This run uses the IHP SG13G2 PDK with a modified .lib file. The gates' delay, capacitance and power values were changed, so the results differ from those of the original IHP SG13G2. The other PDK files (.lef, .gds, wire RC) are unchanged.

**config.mk**
```make
export PLATFORM = ihp-sg13g2
export DESIGN_NAME = operand_stack_ctrl
export DESIGN_NICKNAME = d
export VERILOG_FILES = /design/src/rtl/operand_stack_ctrl.sv
export SDC_FILE = /design/constraint.sdc
export NUM_CORES = 1
export LEC_CHECK = 0
export ABC_CLOCK_PERIOD_IN_PS = 1900
export BUFFER_PORTS_ARGS = -buffer_cell sg13g2_buf_2
export CAP_MARGIN = 30
export CORE_AREA = 20 20 289 265
export CTS_BUF_LIST = sg13g2_buf_4
export CTS_CLUSTER_DIAMETER = 100
export CTS_CLUSTER_SIZE = 8
export DETAILED_ROUTE_END_ITERATION = 8
export DIE_AREA = 0 0 309 285
export LIB_FILES = /design/modified/sg13g2_stdcell_typ_1p20V_25C.lib
export MAX_ROUTING_LAYER = Metal4
export SLEW_MARGIN = 20
export SYNTH_ARGS = -nofsm -noshare
export SYNTH_HDL_FRONTEND = slang
export SYNTH_SLANG_ARGS = --single-unit
```
**constraint.sdc**
```tcl
create_clock -name clk -period 1.9 [get_ports clk]
set_clock_uncertainty 0.05 [all_clocks]
set_input_delay 0 -clock clk [delete_from_list [all_inputs] [get_ports clk]]
set_output_delay 0 -clock clk [all_outputs]
set_load 0.1 [all_outputs]
```
**src/rtl/operand_stack_ctrl.sv**
```systemverilog
// WebAssembly operand stack controller: TOS cached in a register,
// deeper entries spilled to a single-port synchronous-read RAM.
module operand_stack_ctrl #(
  parameter int WIDTH      = 64,
  parameter int DEPTH_BITS = 8
) (
  input  logic                  clk,
  input  logic                  reset,
  input  logic                  cmd_valid,
  output logic                  cmd_ready,
  input  logic [1:0]            cmd_op,
  input  logic [WIDTH-1:0]      cmd_data,
  output logic                  rsp_valid,
  output logic [WIDTH-1:0]      rsp_a,
  output logic [WIDTH-1:0]      rsp_b,
  output logic [DEPTH_BITS-1:0] mem_addr,
  output logic                  mem_we,
  output logic                  mem_re,
  output logic [WIDTH-1:0]      mem_wdata,
  input  logic [WIDTH-1:0]      mem_rdata,
  output logic [DEPTH_BITS:0]   depth,
  output logic [WIDTH-1:0]      result,
  output logic                  result_empty,
  output logic [3:0]            trap
);

  localparam logic [1:0] S_IDLE = 2'd0;
  localparam logic [1:0] S_NOS  = 2'd1;
  localparam logic [1:0] S_FILL = 2'd2;
  localparam logic [1:0] S_TRAP = 2'd3;

  localparam logic [1:0] OP_PUSH = 2'd1;
  localparam logic [1:0] OP_POP  = 2'd2;
  localparam logic [1:0] OP_POP2 = 2'd3;

  localparam logic [DEPTH_BITS:0] D_ZERO = '0;
  localparam logic [DEPTH_BITS:0] D_ONE  = (DEPTH_BITS+1)'(1);
  localparam logic [DEPTH_BITS:0] D_TWO  = (DEPTH_BITS+1)'(2);
  localparam logic [DEPTH_BITS:0] D_CAP  = {1'b1, {DEPTH_BITS{1'b0}}};

  logic [1:0]            r_state;
  logic [DEPTH_BITS:0]   r_depth;
  logic [WIDTH-1:0]      r_tos;
  logic                  r_rsp_valid;
  logic [WIDTH-1:0]      r_rsp_a;
  logic [WIDTH-1:0]      r_rsp_b;
  logic [3:0]            r_trap;

  logic                  w_accept;
  logic                  w_push;
  logic                  w_pop;
  logic                  w_pop2;
  logic                  w_ovf;
  logic                  w_unf;
  logic [DEPTH_BITS:0]   w_dm1;
  logic [DEPTH_BITS:0]   w_dm2;

  assign cmd_ready = (r_state == S_IDLE);
  assign w_accept  = cmd_valid & cmd_ready;
  assign w_push    = w_accept & (cmd_op == OP_PUSH);
  assign w_pop     = w_accept & (cmd_op == OP_POP);
  assign w_pop2    = w_accept & (cmd_op == OP_POP2);
  assign w_ovf     = w_push & (r_depth == D_CAP);
  assign w_unf     = (w_pop & (r_depth == D_ZERO))
                   | (w_pop2 & (r_depth < D_TWO));
  assign w_dm1     = r_depth - D_ONE;
  assign w_dm2     = r_depth - D_TWO;

  // After a POP2 the depth already excludes both operands, so in NOS
  // the next-deeper word sits at depth-1.
  always_comb begin
    mem_we    = 1'b0;
    mem_re    = 1'b0;
    mem_addr  = '0;
    mem_wdata = r_tos;
    if (w_push && !w_ovf && (r_depth != D_ZERO)) begin
      mem_we   = 1'b1;
      mem_addr = w_dm1[DEPTH_BITS-1:0];
    end else if ((w_pop && (r_depth > D_ONE)) || (w_pop2 && !w_unf)) begin
      mem_re   = 1'b1;
      mem_addr = w_dm2[DEPTH_BITS-1:0];
    end else if ((r_state == S_NOS) && (r_depth != D_ZERO)) begin
      mem_re   = 1'b1;
      mem_addr = w_dm1[DEPTH_BITS-1:0];
    end
  end

  always_ff @(posedge clk) begin
    if (reset) begin
      r_state     <= S_IDLE;
      r_depth     <= '0;
      r_tos       <= '0;
      r_rsp_valid <= 1'b0;
      r_rsp_a     <= '0;
      r_rsp_b     <= '0;
      r_trap      <= '0;
    end else begin
      r_rsp_valid <= 1'b0;
      case (r_state)
        S_IDLE: begin
          if (w_ovf) begin
            r_state <= S_TRAP;
            r_trap  <= 4'd1;
          end else if (w_unf) begin
            r_state <= S_TRAP;
            r_trap  <= 4'd2;
          end else if (w_push) begin
            r_tos   <= cmd_data;
            r_depth <= r_depth + D_ONE;
          end else if (w_pop) begin
            r_rsp_valid <= 1'b1;
            r_rsp_a     <= r_tos;
            r_rsp_b     <= '0;
            r_depth     <= w_dm1;
            if (r_depth > D_ONE) r_state <= S_FILL;
            else                 r_tos   <= '0;
          end else if (w_pop2) begin
            r_rsp_a <= r_tos;
            r_depth <= w_dm2;
            r_state <= S_NOS;
          end
        end
        S_NOS: begin
          r_rsp_valid <= 1'b1;
          r_rsp_b     <= mem_rdata;
          if (r_depth != D_ZERO) begin
            r_state <= S_FILL;
          end else begin
            r_tos   <= '0;
            r_state <= S_IDLE;
          end
        end
        S_FILL: begin
          r_tos   <= mem_rdata;
          r_state <= S_IDLE;
        end
        default: ;
      endcase
    end
  end

  assign rsp_valid    = r_rsp_valid;
  assign rsp_a        = r_rsp_a;
  assign rsp_b        = r_rsp_b;
  assign depth        = r_depth;
  assign result       = r_tos;
  assign result_empty = (r_depth == D_ZERO);
  assign trap         = r_trap;

endmodule

```
**ihp-sg13g2_excerpts/config.mk**
```make
# From ihp-sg13g2/config.mk (excerpt)
# A value set with ?= is a default, which the design's own settings replace.
export DONT_USE_CELLS += \
sg13g2_lgcp_1 \
sg13g2_sighold \
sg13g2_slgcp_1 \
sg13g2_dfrbp_2
export CORE_MARGIN ?= 17.5
export PLACE_DENSITY ?= 0.65
export MIN_ROUTING_LAYER    ?= Metal2
export MAX_ROUTING_LAYER    ?= Metal5
```
**ihp-sg13g2_excerpts/tech.lef**
```lef
# From ihp-sg13g2/lef/sg13g2_tech.lef (excerpt)
LAYER Metal2
  TYPE ROUTING ;
  DIRECTION VERTICAL ;
  PITCH 0.48 ;
  WIDTH 0.20 ;
END Metal2
LAYER Metal3
  TYPE ROUTING ;
  DIRECTION HORIZONTAL ;
  PITCH 0.42 ;
  WIDTH 0.20 ;
END Metal3
LAYER Metal4
  TYPE ROUTING ;
  DIRECTION VERTICAL ;
  PITCH 0.48 ;
  WIDTH 0.20 ;
END Metal4
LAYER Metal5
  TYPE ROUTING ;
  DIRECTION HORIZONTAL ;
  PITCH 0.42 ;
  WIDTH 0.20 ;
END Metal5
# From ihp-sg13g2/lef/sg13g2_stdcell.lef (excerpt)
SITE CoreSite
  CLASS CORE ;
  SIZE 0.48 BY 3.78 ;
END CoreSite
```
**ihp-sg13g2_excerpts/setRC.tcl**
```tcl
# From ihp-sg13g2/setRC.tcl (excerpt)
# kohm/um and pF/um, for estimates until the routed wires are extracted.
set_layer_rc -layer Metal2 -resistance 2.53519E-03 -capacitance 1.69121E-04
set_layer_rc -layer Metal3 -resistance 1.54329E-03 -capacitance 1.82832E-04
set_layer_rc -layer Metal4 -resistance 6.31424E-04 -capacitance 1.66454E-04
set_layer_rc -layer Metal5 -resistance 6.84051E-04 -capacitance 8.57431E-05
set_wire_rc -signal -resistance 2.07259E-03 -capacitance 1.73072E-04
set_wire_rc -clock -resistance 2.48603E-03 -capacitance 1.44812E-04
```
**ihp-sg13g2_excerpts/modified/cells.lib**
```liberty
/* modified .lib (not the original values) */
/* An excerpt, not the whole library; the values are the modified ones that the flow read. Cells:
   for some kinds of gate, the type with the most total area after synthesis of the first run. It
   also covers part of the worst setup path after synthesis of the first run. Delay tables are given
   for some arcs of that path, cut to the rows and columns near its slews and loads. Where several
   tables fit an arc's edges, the slowest sets its delay; tables that set no delay on this path are
   left out. The other tables are samples, cut to their first index points. Everything else is left
   out. */
/* /design/modified/sg13g2_stdcell_typ_1p20V_25C.lib (modified) */
library (sg13g2_stdcell_typ_1p20V_25C) {
  delay_model : table_lookup;
  capacitive_load_unit (1,pf);
  leakage_power_unit : "1pW";
  time_unit : "1ns";
  voltage_unit : "1V";
  input_threshold_pct_fall : 50;
  input_threshold_pct_rise : 50;
  nom_voltage : 1.2;
  output_threshold_pct_fall : 50;
  output_threshold_pct_rise : 50;
  slew_lower_threshold_pct_fall : 20;
  slew_lower_threshold_pct_rise : 20;
  slew_upper_threshold_pct_fall : 80;
  slew_upper_threshold_pct_rise : 80;
  power_lut_template (POWER_7x7ds1) {
    variable_1 : input_transition_time;
    variable_2 : total_output_net_capacitance;
  }
  lu_table_template (TIMING_DELAY_7x7ds1) {
    variable_1 : input_net_transition;
    variable_2 : total_output_net_capacitance;
  }
  power_lut_template (passive_POWER_7x1ds1) {
    variable_1 : input_transition_time;
  }
  cell (sg13g2_a21oi_1) {
    area : 9.072;
    pin (Y) {
      direction : "output";
      function : "!((A1*A2)+B1)";
      timing () {
        related_pin : "B1";
        timing_sense : negative_unate;
        timing_type : combinational;
        when : "(A1 * !A2)";
        cell_fall (TIMING_DELAY_7x7ds1) {
          index_1 ("0.174, 0.3294, 0.6408");
          index_2 ("0.001, 0.0234");
          values ( \
            "0.0361676, 0.100762", \
            "0.0458663, 0.134391", \
            "0.0586935, 0.183696" \
          );
        }
      }
    }
    pin (A1) {
      direction : "input";
      capacitance : 0.00280295;
      rise_capacitance : 0.00277691;
      fall_capacitance : 0.00282899;
    }
    pin (A2) {
      direction : "input";
      capacitance : 0.00283603;
      rise_capacitance : 0.00287911;
      fall_capacitance : 0.00279294;
    }
    pin (B1) {
      direction : "input";
      capacitance : 0.00267681;
      rise_capacitance : 0.00274238;
      fall_capacitance : 0.00261124;
    }
  }
  cell (sg13g2_a22oi_1) {
    area : 10.8486;
    cell_leakage_power : 131.922;
    pin (Y) {
      direction : "output";
      function : "!((A1*A2)+(B1*B2))";
      internal_power () {
        related_pin : "B2";
        rise_power (POWER_7x7ds1) {
          index_1 ("0.0186, 0.0966");
          index_2 ("0.001, 0.0234, 0.039");
          values ( \
            "0.00374657, 0.00410035, 0.00408327", \
            "0.00336317, 0.00377297, 0.00386044" \
          );
        }
      }
    }
    pin (A1) {
      direction : "input";
      capacitance : 0.00288636;
      rise_capacitance : 0.00286493;
      fall_capacitance : 0.00290778;
    }
    pin (A2) {
      direction : "input";
      capacitance : 0.00287899;
      rise_capacitance : 0.00292677;
      fall_capacitance : 0.00283123;
    }
    pin (B1) {
      direction : "input";
      capacitance : 0.00282522;
      rise_capacitance : 0.0029528;
      fall_capacitance : 0.00269765;
    }
    pin (B2) {
      direction : "input";
      capacitance : 0.00280431;
      rise_capacitance : 0.00286327;
      fall_capacitance : 0.00274536;
    }
  }
  cell (sg13g2_and2_1) {
    area : 9.072;
    cell_leakage_power : 100.455;
    pin (X) {
      direction : "output";
      function : "(A*B)";
      timing () {
        related_pin : "A";
        timing_sense : positive_unate;
        timing_type : combinational;
        cell_rise (TIMING_DELAY_7x7ds1) {
          index_1 ("0.0186, 0.0966");
          index_2 ("0.001, 0.0234");
          values ( \
            "0.0775681, 0.158046", \
            "0.11523, 0.196847" \
          );
        }
      }
    }
    pin (A) {
      direction : "input";
      capacitance : 0.0032799;
      rise_capacitance : 0.00328224;
      fall_capacitance : 0.00327755;
    }
    pin (B) {
      direction : "input";
      capacitance : 0.00327159;
      rise_capacitance : 0.00334045;
      fall_capacitance : 0.00320273;
    }
  }
  cell (sg13g2_buf_1) {
    area : 7.2576;
    cell_leakage_power : 104.801;
    pin (X) {
      direction : "output";
      function : "A";
    }
    pin (A) {
      direction : "input";
      capacitance : 0.00215022;
      rise_capacitance : 0.00217809;
      fall_capacitance : 0.00212235;
    }
  }
  cell (sg13g2_buf_16) {
    area : 45.36;
    pin (X) {
      direction : "output";
      function : "A";
      timing () {
        related_pin : "A";
        timing_sense : positive_unate;
        timing_type : combinational;
        cell_fall (TIMING_DELAY_7x7ds1) {
          index_1 ("0.0186, 0.0966, 0.174, 0.3294, 0.6408");
          index_2 ("0.001, 0.3744");
          values ( \
            "0.0599668, 0.123082", \
            "0.0951491, 0.159494", \
            "0.118509, 0.184793", \
            "0.152296, 0.22318", \
            "0.198537, 0.27817" \
          );
        }
      }
    }
    pin (A) {
      direction : "input";
      capacitance : 0.0161974;
      rise_capacitance : 0.016469;
      fall_capacitance : 0.0159258;
    }
  }
  cell (sg13g2_dfrbpq_1) {
    area : 48.9888;
    cell_leakage_power : 372.677;
    pin (Q) {
      direction : "output";
      function : "IQ";
      timing () {
        related_pin : "CLK";
        timing_sense : non_unate;
        timing_type : rising_edge;
        cell_fall (TIMING_DELAY_7x7ds1) {
          index_1 ("0.0186, 0.0966, 0.174");
          index_2 ("0.108, 0.18");
          values ( \
            "0.451956, 0.633216", \
            "0.494924, 0.67671", \
            "0.523646, 0.704861" \
          );
        }
      }
    }
    pin (CLK) {
      direction : "input";
      capacitance : 0.0034344;
      rise_capacitance : 0.00368199;
      fall_capacitance : 0.00314555;
      internal_power () {
        rise_power (passive_POWER_7x1ds1) {
          index_1 ("0.0186, 0.0966");
          values ( \
            "0.0161283, 0.0155643" \
          );
        }
      }
    }
    pin (D) {
      direction : "input";
      capacitance : 0.00176033;
      rise_capacitance : 0.00174782;
      fall_capacitance : 0.00177285;
    }
    pin (RESET_B) {
      direction : "input";
      capacitance : 0.00630746;
      rise_capacitance : 0.00631977;
      fall_capacitance : 0.00629719;
    }
    ff (IQ,IQN) {
      clear : "RESET_B'";
      clocked_on : "CLK";
      next_state : "D";
    }
  }
  cell (sg13g2_inv_1) {
    area : 5.4432;
    cell_leakage_power : 44.7323;
    pin (Y) {
      direction : "output";
      function : "!(A)";
      timing () {
        related_pin : "A";
        timing_sense : negative_unate;
        timing_type : combinational;
        cell_rise (TIMING_DELAY_7x7ds1) {
          index_1 ("0.0186, 0.0966, 0.174");
          index_2 ("0.039, 0.0648, 0.108");
          values ( \
            "0.0948214, 0.147641, 0.23599", \
            "0.127533, 0.180524, 0.268952", \
            "0.156315, 0.211605, 0.300333" \
          );
        }
      }
    }
    pin (A) {
      direction : "input";
      capacitance : 0.00289612;
      rise_capacitance : 0.00294839;
      fall_capacitance : 0.00284387;
    }
  }
  cell (sg13g2_mux2_1) {
    area : 18.144;
    cell_leakage_power : 307.924;
    pin (X) {
      direction : "output";
      function : "(!S*A0)+(S*A1)";
      timing () {
        related_pin : "S";
        timing_sense : negative_unate;
        timing_type : combinational;
        when : "(A0 * !A1)";
        cell_rise (TIMING_DELAY_7x7ds1) {
          index_1 ("0.0186, 0.0966");
          index_2 ("0.001, 0.0234, 0.039");
          values ( \
            "0.137519, 0.219917, 0.2719", \
            "0.177147, 0.259669, 0.311668" \
          );
        }
      }
      internal_power () {
        related_pin : "S";
        rise_power (POWER_7x7ds1) {
          index_1 ("0.0186, 0.0966");
          index_2 ("0.001, 0.0234, 0.039");
          values ( \
            "0.0124352, 0.0129566, 0.0129943", \
            "0.01231, 0.012805, 0.012885" \
          );
        }
      }
    }
    pin (A0) {
      direction : "input";
      capacitance : 0.00314202;
      rise_capacitance : 0.00319;
      fall_capacitance : 0.00309403;
    }
    pin (A1) {
      direction : "input";
      capacitance : 0.00325961;
      rise_capacitance : 0.0033074;
      fall_capacitance : 0.00321182;
    }
    pin (S) {
      direction : "input";
      capacitance : 0.00570685;
      rise_capacitance : 0.00575915;
      fall_capacitance : 0.00565455;
    }
  }
  cell (sg13g2_nand2_1) {
    area : 7.2576;
    cell_leakage_power : 110.494;
    pin (Y) {
      direction : "output";
      function : "!(A*B)";
    }
    pin (A) {
      direction : "input";
      capacitance : 0.00369399;
      rise_capacitance : 0.00374738;
      fall_capacitance : 0.0036406;
    }
    pin (B) {
      direction : "input";
      capacitance : 0.00381199;
      rise_capacitance : 0.00396292;
      fall_capacitance : 0.00366106;
    }
  }
  cell (sg13g2_nand4_1) {
    area : 10.8864;
    pin (Y) {
      direction : "output";
      function : "!(A*B*C*D)";
      timing () {
        related_pin : "C";
        timing_sense : negative_unate;
        timing_type : combinational;
        cell_fall (TIMING_DELAY_7x7ds1) {
          index_1 ("0.0966, 0.174, 0.3294");
          index_2 ("0.001, 0.0234, 0.039");
          values ( \
            "0.0817752, 0.22394, 0.31982", \
            "0.0957551, 0.244273, 0.340695", \
            "0.116405, 0.280793, 0.380294" \
          );
        }
      }
    }
    pin (A) {
      direction : "input";
      capacitance : 0.00367492;
      rise_capacitance : 0.00371516;
      fall_capacitance : 0.00363466;
    }
    pin (B) {
      direction : "input";
      capacitance : 0.00385324;
      rise_capacitance : 0.00397693;
      fall_capacitance : 0.00372952;
    }
    pin (C) {
      direction : "input";
      capacitance : 0.00387721;
      rise_capacitance : 0.00401718;
      fall_capacitance : 0.00373724;
    }
    pin (D) {
      direction : "input";
      capacitance : 0.00383916;
      rise_capacitance : 0.00399523;
      fall_capacitance : 0.0036831;
    }
  }
  cell (sg13g2_nor2_1) {
    area : 7.2576;
    cell_leakage_power : 96.1913;
    pin (Y) {
      direction : "output";
      function : "!(A+B)";
    }
    pin (A) {
      direction : "input";
      capacitance : 0.00322312;
      rise_capacitance : 0.00319291;
      fall_capacitance : 0.00325333;
    }
    pin (B) {
      direction : "input";
      capacitance : 0.0030942;
      rise_capacitance : 0.00317234;
      fall_capacitance : 0.00301606;
    }
  }
  cell (sg13g2_nor4_2) {
    area : 21.7728;
    pin (Y) {
      direction : "output";
      function : "!(A+B+C+D)";
      timing () {
        related_pin : "B";
        timing_sense : negative_unate;
        timing_type : combinational;
        cell_rise (TIMING_DELAY_7x7ds1) {
          index_1 ("0.0186, 0.0966, 0.174");
          index_2 ("0.001, 0.0468, 0.078");
          values ( \
            "0.0989539, 0.354524, 0.526122", \
            "0.122548, 0.379354, 0.551296", \
            "0.137904, 0.399102, 0.571407" \
          );
        }
      }
    }
    pin (A) {
      direction : "input";
      capacitance : 0.00610441;
      rise_capacitance : 0.00603389;
      fall_capacitance : 0.00617492;
    }
    pin (B) {
      direction : "input";
      capacitance : 0.00606019;
      rise_capacitance : 0.0060418;
      fall_capacitance : 0.00607857;
    }
    pin (C) {
      direction : "input";
      capacitance : 0.00601238;
      rise_capacitance : 0.00604216;
      fall_capacitance : 0.00598261;
    }
    pin (D) {
      direction : "input";
      capacitance : 0.00586601;
      rise_capacitance : 0.0060618;
      fall_capacitance : 0.00567022;
    }
  }
  cell (sg13g2_o21ai_1) {
    area : 9.072;
    cell_leakage_power : 141.837;
    pin (Y) {
      direction : "output";
      function : "!((A1+A2)*B1)";
      timing () {
        related_pin : "A1";
        timing_sense : negative_unate;
        timing_type : combinational;
        cell_rise (TIMING_DELAY_7x7ds1) {
          index_1 ("0.0186, 0.0966");
          index_2 ("0.001, 0.0234, 0.039");
          values ( \
            "0.0608258, 0.203501, 0.301195", \
            "0.086767, 0.232989, 0.330942" \
          );
        }
      }
    }
    pin (A1) {
      direction : "input";
      capacitance : 0.00343898;
      rise_capacitance : 0.00353346;
      fall_capacitance : 0.0033445;
    }
    pin (A2) {
      direction : "input";
      capacitance : 0.00340741;
      rise_capacitance : 0.00359809;
      fall_capacitance : 0.00321673;
    }
    pin (B1) {
      direction : "input";
      capacitance : 0.00327382;
      rise_capacitance : 0.00336561;
      fall_capacitance : 0.00318203;
    }
  }
  cell (sg13g2_or3_1) {
    area : 12.7008;
    cell_leakage_power : 118.265;
    pin (X) {
      direction : "output";
      function : "(A+B+C)";
    }
    pin (A) {
      direction : "input";
      capacitance : 0.00334656;
      rise_capacitance : 0.0033602;
      fall_capacitance : 0.00333292;
    }
    pin (B) {
      direction : "input";
      capacitance : 0.00326064;
      rise_capacitance : 0.00330805;
      fall_capacitance : 0.00321324;
    }
    pin (C) {
      direction : "input";
      capacitance : 0.00309997;
      rise_capacitance : 0.00322421;
      fall_capacitance : 0.00297575;
    }
  }
  cell (sg13g2_or4_2) {
    area : 16.3296;
    pin (X) {
      direction : "output";
      function : "(A+B+C+D)";
      timing () {
        related_pin : "B";
        timing_sense : positive_unate;
        timing_type : combinational;
        cell_fall (TIMING_DELAY_7x7ds1) {
          index_1 ("0.0186, 0.0966");
          index_2 ("0.001, 0.0468, 0.078");
          values ( \
            "0.15644, 0.229184, 0.260392", \
            "0.174747, 0.247446, 0.278519" \
          );
        }
      }
    }
    pin (A) {
      direction : "input";
      capacitance : 0.00331262;
      rise_capacitance : 0.00332639;
      fall_capacitance : 0.00329883;
    }
    pin (B) {
      direction : "input";
      capacitance : 0.00321872;
      rise_capacitance : 0.00326014;
      fall_capacitance : 0.0031773;
    }
    pin (C) {
      direction : "input";
      capacitance : 0.00317791;
      rise_capacitance : 0.00324076;
      fall_capacitance : 0.00311507;
    }
    pin (D) {
      direction : "input";
      capacitance : 0.0030677;
      rise_capacitance : 0.00320332;
      fall_capacitance : 0.00293209;
    }
  }
  cell (sg13g2_tiehi) {
    area : 7.2576;
    cell_leakage_power : 55.1628;
    pin (L_HI) {
      direction : "output";
      function : "1";
    }
  }
}
```
Results with the modified .lib:
---- Use of the excerpt's cells after synthesis of the first run ----
cells by type
  cell                           number  area (µm²)
  dfrbpq_1                       206     10091.7
  a22oi_1                        131     1421.2
  mux2_1                         67      1215.6
  nor2_1                         147     1066.9
  nand2_1                        141     1023.3
  buf_1                          127     921.7
  a21oi_1                        83      753.0
  buf_16                         8       362.9
  o21ai_1                        22      199.6
  inv_1                          12      65.3
  nand4_1                        5       54.4
  or3_1                          3       38.1
  and2_1                         4       36.3
  or4_2                          2       32.7
  nor4_2                         1       21.8
  tiehi                          1       7.3
  types not in the excerpt (22)  168     1970.4
  all cells                      1128    19282.1

---- Cell delays on the worst setup path before layout of the first run ----
No wires, ideal clock.
start of the path
  kind .................................... register to register
  clock arrival at the launching flip-flop .. 0.0000 ns
arc by arc
  cell      timing arc  transitions   slew at the input (ns)  load (pF)  cell delay (ns)
  dfrbpq_1  CLK -> Q    rise -> fall  0.0000                  0.1159     0.4616
  buf_16    A -> X      fall -> fall  0.4047                  0.0350     0.1701
  nor4_2    B -> Y      fall -> rise  0.0374                  0.0181     0.2000
  nand4_1   C -> Y      rise -> fall  0.1967                  0.0082     0.1473
  inv_1     A -> Y      fall -> rise  0.1081                  0.1027     0.2629
  a21oi_1   B1 -> Y     rise -> fall  0.3109                  0.0064     0.0652
  or4_2     B -> X      fall -> fall  0.0592                  0.0159     0.1897
  buf_16    A -> X      fall -> fall  0.0510                  0.1181     0.0945
  buf_16    A -> X      fall -> fall  0.0367                  0.0566     0.0776
  mux2_1    S -> X      fall -> rise  0.0257                  0.0018     0.1439
at the end point
  data arrival time ....................... 1.8129 ns
  required time ........................... 1.7128 ns
  setup slack ............................. -0.1000 ns

Results with the modified .lib:
==> flow_summary_export.csv, run 1 <==
group,metric,value,unit
timing,maxSlewHeadroom,85.7,%
global_routing,grt_overflow,0,
cells_and_area,nets,2031,
timing,worst_slew_pin_slew,0.358,ns
cells_and_area,layout_commonest_cell,"buf_2",
clock_tree,cts-buffers-inserted,32,
min_path,hold_class,"input pin to flop",
clock_tree,clk_pin_slew,0.06,ns
cells_and_area,fillers,3976,
place,place_congestion,0.792,
pwr,power_frac_clock,8.9,%
worst_setup_path,path_class,"flop to flop",
floorplan,die_h,285,um
timing,fmax,0.561,GHz
synthesis,ys_warn_count,1,
floorplan,dieWidth,309,um
floorplan,start_util,29.7,%
timing,hold_ws,0.111,ns
floorplan,die_area,88100,um^2
synthesis,yosys_register_bits,206,
pwr,p_switching,7.50,mW
routing,dr.pass1.iters,5,
global_routing,grt_usage,11.7,%
floorplan,io_pins,415,
outcome,status,"complete, no violations",
clock_tree,ctsRootBufferMaster,"buf_4",
routing,wl_per_cell,31.2,um
clock_tree,cts_sinks,206,
synthesis,synth_cells,1128,
global_routing,grtUsagemetal2,19.4,%
global_routing,gr-usage-metal3,14.5,%
pwr,leakage,2430,nW
synthesis,synth_cell_types,38,
clock_tree,cts_tree,"built",
global_routing,grt-busiest-layer,"Metal2",
floorplan,rows,64,
routing,drc,0,
place,dp.cells,1727,
pwr,total_power,21.0,mW
cells_and_area,areaGrowthSynthToFinish,38.3,%
cells_and_area,final_util,41.0,%
floorplan,core,65000,um^2
clock_tree,htree_levels,2,
timing,rsz0062_at_grt,"false",
routing,vias,10500,
timing,final-hold-violation-count,0,
worst_setup_path,end_kind,"flop",
run,drv_cap,0,
pwr,p_seq_share,48.1,%
timing,maxSlewViolCount,0,
cells_and_area,diodes,0,
synthesis,synthTopCellsByArea,"dfrbpq_1 (52%), a22oi_1 (7.4%), mux2_1 (6.3%), nor2_1 (5.5%), nand2_1 (5.3%)",
global_routing,grt_pass1_vias,11000,
pwr,netSwitchingFraction,35.7,%
synthesis,syn_area_per_cell,17.1,um^2
cells_and_area,drive_above_1_share,26.1,%
cells_and_area,final_cell_mix,"buf_2 (429), tiehi (206), dfrbpq_1 (202), nor2_1 (147), nand2_1 (141)",
synthesis,yosysSeqAreaShare,52.3,%
pwr,power.internal,13.5,mW
pwr,ir_worst_vdd,16.7,mV
synthesis,syn-cell-area,19300,um^2
timing,period_minus_slack,1.78,ns
cells_and_area,design_area,26700,um^2
global_routing,grt_pass1_wl,85800,um
global_routing,grt_max_degree,9,
routing,drt_wl_total,59300,um
clock_tree,clock_path_buffers,3,
place,place_ws,0.198,ns
routing,ant_nets,0,
routing,initialDrtViolationCount,618,
timing,drv_fanout,0,
synthesis,synth_top_cell_area_share,52.3,%
global_routing,metal4_usage,0.415,%
global_routing,antenna_found_initial,0,
timing,fin_crit_sh,93.8,%
clock_tree,clock_latency,0.36,ns
worst_setup_path,worstPathArrival,1.94,ns
worst_setup_path,crit_fanout,8,
place,dp_hpwl,45400,um
timing,setup_tns,0,ns
floorplan,nWellTaps,0,
worst_setup_path,cp-start-kind,"flop",
place,portBuffers,412,
synthesis,synthFlopType,"dfrbpq_1",
timing,finalWorstSetupSlack,0.117,ns
pwr,power_frac_comb,43.1,%
routing,viasPerCell,5.52,
cells_and_area,finalNonFillerCells,1901,
worst_setup_path,critPathRequiredTime,2.06,ns
synthesis,yosys.area.top_type,"dfrbpq_1",
timing,finalSetupViolCount,0,
pwr,power.density,787,nW/um^2
place,placed_area,23900,um^2
## Yosys cell counts, drive strengths merged (4+ instances only)
library cell and number:
nand4 5, or2 6, nor3 6, o21ai 22, a21o 5, nand2 142
buf 161, dlygate4sd2 11, or4 4, nand2b 6, nor2b 72, a21oi 83
nor2 147, mux2 71, nand3 7, a221oi 12, inv 13, dfrbpq 206
nand3b 4, a22oi 131, and2 4
## logic make-up after synthesis
kind of cell	synth area share, %
flops	52.3
simple gates	17.2
mux	6.72
compound gates	13.5
buf+inv	10.1
other cells	0.0753
## state kept, by name, indices dropped and copies added (netlist names)
signal	cells
rsp_b	64
rsp_valid	1
r_state	2
depth	9
trap	2
rsp_a	64
mem_wdata	64
## routing by layer
| metal | up-vias | routed length, um |
|---|---|---|
| Metal5 | - | 0 |
| Metal4 | 0 | 1910 |
| Metal3 | 299 | 28300 |
| Metal2 | 4899 | 29100 |
| Metal1 | 5298 | - |
## repair_timing
action                                  CTS  global route
hold buffers                            135             0
endpoints found under the setup margin    0             6
setup buffers                             0             2
endpoints found under the hold margin   138             0
gates resized for setup                   0             2
## critical path, stage by stage, from the launching register on
cell	delay [ns]
dfrbpq_2	0.26
nor4_2	0.19
buf_1	0.16
nand4_1	0.18
inv_1	0.06
a21oi_1	0.03
or4_2	0.20
buf_4	0.10
buf_1	0.18
mux2_1	0.21
## path summary, 6_finish.rpt
kind	from	to	slack (ns)	cells past startpoint
worst max-delay path	depth[4]	mem_wdata[21]	0.12	9
worst min register to register	rsp_a[45]	rsp_a[45]	0.26	2
worst min-delay path	mem_rdata[59]	rsp_b[59]	0.11	4
worst max register to register	depth[4]	mem_wdata[21]	0.12	9
## final cells by class
type                    instances  area (um^2)  share of cell area, %
multi-input cells             735         7230                   27.1
clock buffers                  34          494                   1.85
flip-flops and latches        206        10100                   37.9
repair buffers                702         7240                   27.1
tie cells                     208         1510                   5.66
inverters                      13         72.6                  0.272
clock inverters                 3         29.0                  0.109
## power by group through the flow
stage	Sequential (mW)	Clock, mW	Combinational [mW]
finish	10.1	1.86	9.05
global route	10.1	2.08	9.49
global placement	10.2	0	8.73
detailed placement	10.2	0	8.78
CTS	10.1	1.91	9.00
floorplan	12.0	0	5.74
Power figures use the tool's default switching activity.
==> run 2: changes to the inputs <==
--- a/config.mk
+++ b/config.mk
@@ -8,12 +8,12 @@
 export ABC_CLOCK_PERIOD_IN_PS = 1900
 export BUFFER_PORTS_ARGS = -buffer_cell sg13g2_buf_2
 export CAP_MARGIN = 30
-export CORE_AREA = 20 20 289 265
+export CORE_AREA = 20 20 349 221
 export CTS_BUF_LIST = sg13g2_buf_4
 export CTS_CLUSTER_DIAMETER = 100
 export CTS_CLUSTER_SIZE = 8
 export DETAILED_ROUTE_END_ITERATION = 8
-export DIE_AREA = 0 0 309 285
+export DIE_AREA = 0 0 369 241
 export LIB_FILES = /design/modified/sg13g2_stdcell_typ_1p20V_25C.lib
 export MAX_ROUTING_LAYER = Metal4
 export SLEW_MARGIN = 20
Results with the modified .lib:
==> run 2 against run 1 <==
Global-route usage down 0.22 points. Non-clock buffer count up 13. Sequential power about the same. Utilization up 0.43 points. Total power up 0.85%. Via count down 1.1%. Combinational power up 2.7%. Sequential share of layout area down 0.16 points. Clock power down 2%. Cell count up 0.53%. Register-to-register slack about the same. Maximum frequency down 0.34%.
==> flow_summary_export.csv, run 2 (synthesized netlist as in run 1, its figures left out) <==
group,metric,value,unit
outcome,status,"complete, no violations",
worst_setup_path,end_kind,"flop",
pwr,ir_worst_vdd,14.0,mV
timing,rsz0062_at_grt,"true",
routing,ant_nets,0,
worst_setup_path,cp-start-kind,"flop",
worst_setup_path,path_class,"flop to flop",
clock_tree,cts-buffers-inserted,31,
min_path,holdPathStages,4,
global_routing,antenna_found_initial,0,
timing,drv_fanout,0,
routing,drc,0,
global_routing,grt_max_degree,9,
min_path,hold_class,"input pin to flop",
pwr,netSwitchingFraction,35.6,%
worst_setup_path,critPathRequiredTime,2.08,ns
routing,initialDrtViolationCount,625,
routing,drt_wl_total,58800,um
pwr,leakage,2390,nW
clock_tree,ctsRootBufferMaster,"buf_4",
global_routing,grt_pass1_vias,10900,
worst_setup_path,crit_fanout,7,
pwr,power_frac_clock,8.6,%
clock_tree,htree_levels,2,
worst_setup_path,cp_num_buf_inv,4,
floorplan,core,64600,um^2
cells_and_area,nets,2043,
floorplan,die_h,241,um
timing,fmax,0.559,GHz
floorplan,nWellTaps,0,
pwr,p_switching,7.55,mW
pwr,power_frac_comb,43.9,%
floorplan,io_pins,415,
clock_tree,clk_pin_slew,0.06,ns
floorplan,start_util,29.8,%
min_path,hold_start,"mem_rdata[59]",
clock_tree,cts_sinks,206,
pwr,power.internal,13.6,mW
worst_setup_path,critPathMostFrequentCell,"buf_2",
min_path,hold-path-endpoint,"rsp_b[59]",
routing,viasPerCell,5.43,
floorplan,rows,52,
place,portBuffers,412,
timing,maxSlewViolCount,0,
cells_and_area,drive_above_1_share,26.2,%
worst_setup_path,worstPathArrival,1.97,ns
global_routing,grt_usage,11.4,%
pwr,power.density,791,nW/um^2
timing,finalSetupViolCount,0,
clock_tree,cts_tree,"built",
place,place_congestion,0.713,
worst_setup_path,reg2reg_slack,0.11,ns
worst_setup_path,r2r_cells,9,
timing,setup_tns,0,ns
place,dp_hpwl,45900,um
worst_setup_path,crit_family,"buffers and inverters",
routing,wl_per_cell,30.7,um
cells_and_area,final_cell_mix,"buf_2 (431), tiehi (206), dfrbpq_1 (202), nor2_1 (146), nand2_1 (141)",
clock_tree,clock_path_buffers,3,
global_routing,grt_overflow,0,
worst_setup_path,critPathMaxStageDelay,0.37,ns
routing,dr.pass1.iters,5,
cells_and_area,layout_commonest_cell,"buf_2",
floorplan,die_area,88900,um^2
run,drv_cap,0,
timing,period_minus_slack,1.79,ns
timing,final-hold-violation-count,0,
worst_setup_path,rr_startpoint,"depth[7]",
cells_and_area,diodes,0,
worst_setup_path,crit_path_top_delay_cell,"dlygate4sd3_1",
worst_setup_path,r2r-end,"rsp_b[55]",
pwr,p_seq_share,47.5,%
cells_and_area,final_util,41.4,%
worst_setup_path,worstPathCellList,"nor4_2, buf_2, nand4_1, a21oi_1, buf_8, buf_2, a22oi_1, nor2_1, dlygate4sd3_1",
timing,worst_slew_pin_slew,0.392,ns
clock_tree,clock_latency,0.37,ns
global_routing,grt_pass1_wl,85100,um
timing,maxSlewHeadroom,84.4,%
cells_and_area,areaGrowthSynthToFinish,38.9,%
floorplan,dieWidth,369,um
routing,vias,10400,
timing,fin_crit_sh,94.2,%
[run 2: changes by cell type in the layout (fill, tap and decap cells not counted), moves of 2 or more]
cell,previous run,this run
buf_1,127,131
inv_4,2,0
buf_4,38,41
dlygate4sd3_1,135,139
buf_2,429,431
[run 2: power groups by stage]
stage / logic [mW] / clock network, mW / registers (mW)
after floorplan: 5.74 / 0 / 12.0
final: 9.29 / 1.82 / 10.1
after CTS: 9.22 / 1.89 / 10.1
after detailed placement: 8.98 / 0 / 10.2
after global routing: 9.76 / 2.04 / 10.1
after global placement: 8.94 / 0 / 10.2
[run 2: worst register-to-register path, delay by kind of cell (launching register included)]
family,cells,stage delay [ns]
flops,1,0.26
buf+inv,4,0.74
simple gates,3,0.40
compound gates,2,0.19
[run 2: worst max path at each step]
stage,start,to,slack (ns),depth (start not counted)
5_1_grt,depth[7],rsp_b[55],-0.02,9
2_1_floorplan,depth[1],mem_wdata[0],0.007,9
3_3_place_gp,depth[4],mem_wdata[45],0.15,9
6_report,depth[7],rsp_b[55],0.11,9
3_5_place_dp,depth[5],mem_wdata[45],0.13,9
4_1_cts,depth[5],mem_addr[7],0.006,7
[run 2: per-stage QoR]
stage	instance area, um^2	power, mW	std cells	hold slack (ns)	worst slack, ns
floorplan	20800	17.8	1334	0.0570	0.00672
global placement	24000	19.1	1733	0.122	0.151
detailed placement	24000	19.2	1733	0.125	0.131
CTS	26700	21.2	1906	0.0624	0.00614
global route	26800	21.9	1911	0.0533	-0.0239
finish	26800	21.2	1911	0.110	0.111
[run 2: layer usage]
layer | wire, um | vias up | share of wire [%] | global-route usage (%)
Metal5 | 0 | - | 0 | -
Metal4 | 1830 | 0 | 3.1 | 0.283
Metal3 | 24300 | 262 | 41 | 12.6
Metal2 | 32600 | 4807 | 55 | 21.1
Metal1 | - | 5313 | - | -
[run 2: repair_timing]
item                                    4_1_cts  5_1_grt
endpoints found under the setup margin        2       17
pin swaps                                     1        4
gates resized for setup                       1        4
hold buffers                                139        0
hold endpoints to repair                    136        0
cloned                                        0        0
setup buffers                                 0        5
[run 2: cell type report]
class,count,area [um^2]
clock buffer,33,479
clock inverter,1,7.26
fill,3996,37800
inverter,13,72.6
multi-input combinational,735,7230
sequential,206,10100
tie,208,1510
timing repair buffer,715,7390
==> run 3: changes to the inputs <==
--- a/config.mk
+++ b/config.mk
@@ -5,17 +5,18 @@
 export SDC_FILE = /design/constraint.sdc
 export NUM_CORES = 1
 export LEC_CHECK = 0
-export ABC_CLOCK_PERIOD_IN_PS = 1900
+export ABC_CLOCK_PERIOD_IN_PS = 1700
 export BUFFER_PORTS_ARGS = -buffer_cell sg13g2_buf_2
 export CAP_MARGIN = 30
-export CORE_AREA = 20 20 349 221
+export CORE_AREA = 20 20 325 206
 export CTS_BUF_LIST = sg13g2_buf_4
 export CTS_CLUSTER_DIAMETER = 100
 export CTS_CLUSTER_SIZE = 8
 export DETAILED_ROUTE_END_ITERATION = 8
-export DIE_AREA = 0 0 369 241
+export DIE_AREA = 0 0 345 226
 export LIB_FILES = /design/modified/sg13g2_stdcell_typ_1p20V_25C.lib
 export MAX_ROUTING_LAYER = Metal4
+export RECOVER_POWER = 25
 export SLEW_MARGIN = 20
 export SYNTH_ARGS = -nofsm -noshare
 export SYNTH_HDL_FRONTEND = slang
==> constraint.sdc (replaced) <==
create_clock -name clk -period 1.7 [get_ports clk]
set_clock_uncertainty 0.05 [all_clocks]
set_input_delay 0 -clock clk [delete_from_list [all_inputs] [get_ports clk]]
set_output_delay 0 -clock clk [all_outputs]
set_load 0.1 [all_outputs]
Results with the modified .lib:
==> run 3 against run 2 <==
Hold slack got worse by 0.0015 ns. Critical endpoint is now mem_wdata[35]. Maximum frequency rose by 8.0%. Non-clock buffer count rose by 4. Highest routed layer unchanged. Critical path depth fell by 2. Total power rose by 14%. Register-to-register slack got worse by 0.07 ns.
==> flow_summary_export.csv, run 3 (synthesized netlist as in run 1, its figures left out) <==
group,metric,value,unit
outcome,status,"complete, no violations",
cells_and_area,areaGrowthSynthToFinish,39.0,%
global_routing,grt_pass1_wl,85800,um
min_path,hold-path-endpoint,"rsp_b[56]",
timing,finalSetupViolCount,0,
cells_and_area,drive_above_1_share,21.1,%
worst_setup_path,reg2reg_slack,0.04,ns
min_path,hold_class,"input pin to flop",
cells_and_area,diodes,0,
timing,maxSlewHeadroom,81.9,%
floorplan,start_util,34.9,%
place,dp_hpwl,46300,um
cells_and_area,nets,2047,
floorplan,io_pins,415,
cells_and_area,layout_commonest_cell,"buf_2",
timing,setup_tns,0,ns
run,drv_cap,0,
clock_tree,cts_sinks,206,
pwr,leakage,1830,nW
floorplan,die_area,78000,um^2
routing,dr.pass1.iters,4,
timing,worst_slew_pin_slew,0.453,ns
pwr,ir_worst_vdd,28.7,mV
global_routing,grt_overflow,0,
cells_and_area,final_cell_mix,"buf_2 (311), buf_1 (243), tiehi (206), dfrbpq_1 (198), nor2_1 (147)",
routing,viasPerCell,5.43,
min_path,hold_start,"mem_rdata[56]",
global_routing,grt_max_degree,9,
clock_tree,cts_tree,"built",
cells_and_area,multi_input_area,7240,um^2
worst_setup_path,startpoint,"depth[4]",
worst_setup_path,rr_startpoint,"depth[4]",
place,portBuffers,412,
worst_setup_path,cp_num_buf_inv,2,
timing,period_minus_slack,1.66,ns
clock_tree,htree_levels,2,
worst_setup_path,path_class,"flop to flop",
worst_setup_path,crit_fanout,8,
cells_and_area,final_util,48.5,%
floorplan,rows,48,
floorplan,core,55300,um^2
worst_setup_path,cp-start-kind,"flop",
worst_setup_path,worstPathArrival,1.83,ns
worst_setup_path,crit_family,"simple AND/OR/NAND/NOR gates",
floorplan,die_h,226,um
clock_tree,clk_pin_slew,0.06,ns
routing,initialDrtViolationCount,541,
cells_and_area,seq_area,10100,um^2
floorplan,dieWidth,345,um
clock_tree,clock_path_buffers,3,
pwr,power.density,901,nW/um^2
cells_and_area,fillers,3272,
routing,drt_wl_total,58900,um
min_path,holdPathStages,4,
pwr,total_power,24.2,mW
global_routing,grt_usage,13.2,%
routing,vias,10400,
place,place_congestion,0.765,
timing,final-hold-violation-count,0,
routing,drc,0,
timing,rsz0062_at_grt,"true",
worst_setup_path,crit_path_top_delay_cell,"and3_2",
worst_setup_path,r2r-end,"mem_wdata[35]",
worst_setup_path,end_kind,"flop",
global_routing,antenna_found_initial,0,
timing,drv_fanout,0,
worst_setup_path,critPathMaxStageDelay,0.27,ns
clock_tree,cts-buffers-inserted,31,
clock_tree,clock_latency,0.37,ns
clock_tree,ctsRootBufferMaster,"buf_4",
timing,fin_crit_sh,97.5,%
global_routing,grt_pass1_vias,11100,
timing,fmax,0.604,GHz
routing,ant_nets,0,
timing,maxSlewViolCount,0,
worst_setup_path,r2r_cells,7,
floorplan,nWellTaps,0,
worst_setup_path,worstPathCellList,"nor4_2, and3_2, and3_2, or4_2, buf_4, buf_4, mux2_1",
routing,wl_per_cell,30.8,um
worst_setup_path,critPathRequiredTime,1.88,ns
[run 3: changes by cell type in the layout (fill, tap and decap cells not counted), moves of 4 or more]
| cell | previous run | this run |
|---|---|---|
| dfrbpq_1 | 202 | 198 |
| dfrbpq_2 | 4 | 8 |
| buf_8 | 6 | 19 |
| buf_2 | 431 | 311 |
| buf_1 | 131 | 243 |
| buf_4 | 41 | 45 |
| dlygate4sd3_1 | 139 | 134 |
[run 3: stage by stage]
| stage | hold WS [ns] | worst slack (ns) | area [um^2] | std cells |
|---|---|---|---|---|
| 6_report | 0.108 | 0.0431 | 26800 | 1915 |
| 3_5_place_dp | 0.125 | 0.0177 | 24100 | 1736 |
| 2_1_floorplan | 0.0570 | -0.0206 | 20800 | 1334 |
| 3_3_place_gp | 0.124 | 0.0579 | 24100 | 1736 |
| 5_1_grt | 0.0597 | -0.0259 | 26800 | 1915 |
| 4_1_cts | 0.0739 | 0.00358 | 26800 | 1906 |
[run 3: report_power, final]
part	internal (mW)	total, mW	switching (mW)
logic	3.98	10.9	6.93
clock network	0.790	2.02	1.23
registers	10.9	11.2	0.339
[run 3: worst register-to-register path: cells and delay by family (launching register included)]
| kind | cells | stage delay [ns] |
|---|---|---|
| buf+inv | 2 | 0.27 |
| mux | 1 | 0.21 |
| flops | 1 | 0.22 |
| simple gates | 4 | 0.78 |
[run 3: final cells by class]
cell class,instances,share of cell area [%]
Inverter,13,0.291
Tie cell,208,5.63
Clock inverter,1,0.0271
Timing Repair Buffer,719,27.6
Multi-Input combinational cell,735,27.0
Clock buffer,33,1.79
Sequential cell,206,37.7
[run 3: how the worst max path moves through the flow]
stage / endpoint / cells past startpoint
after floorplan: mem_wdata[0] / 9
after global placement: mem_wdata[7] / 9
after detailed placement: mem_wdata[44] / 9
after CTS: mem_addr[5] / 8
after global routing: mem_addr[5] / 8
final: mem_wdata[35] / 7
[run 3: what timing repair did]
item                                   in CTS  in global routing
pin swaps                                   3                  5
setup buffers                               2                  9
setup endpoints to repair                  13                 62
hold buffers                              134                  0
gates resized for setup                     8                 24
endpoints found under the hold margin     136                  0
[run 3: metal layers]
metal	wire length, um	global-route usage, %	up-vias
Metal1	-	-	5325
Metal2	29600	22.1	4804
Metal5	0	-	-
Metal3	27800	16.4	267
Metal4	1560	0.222	0
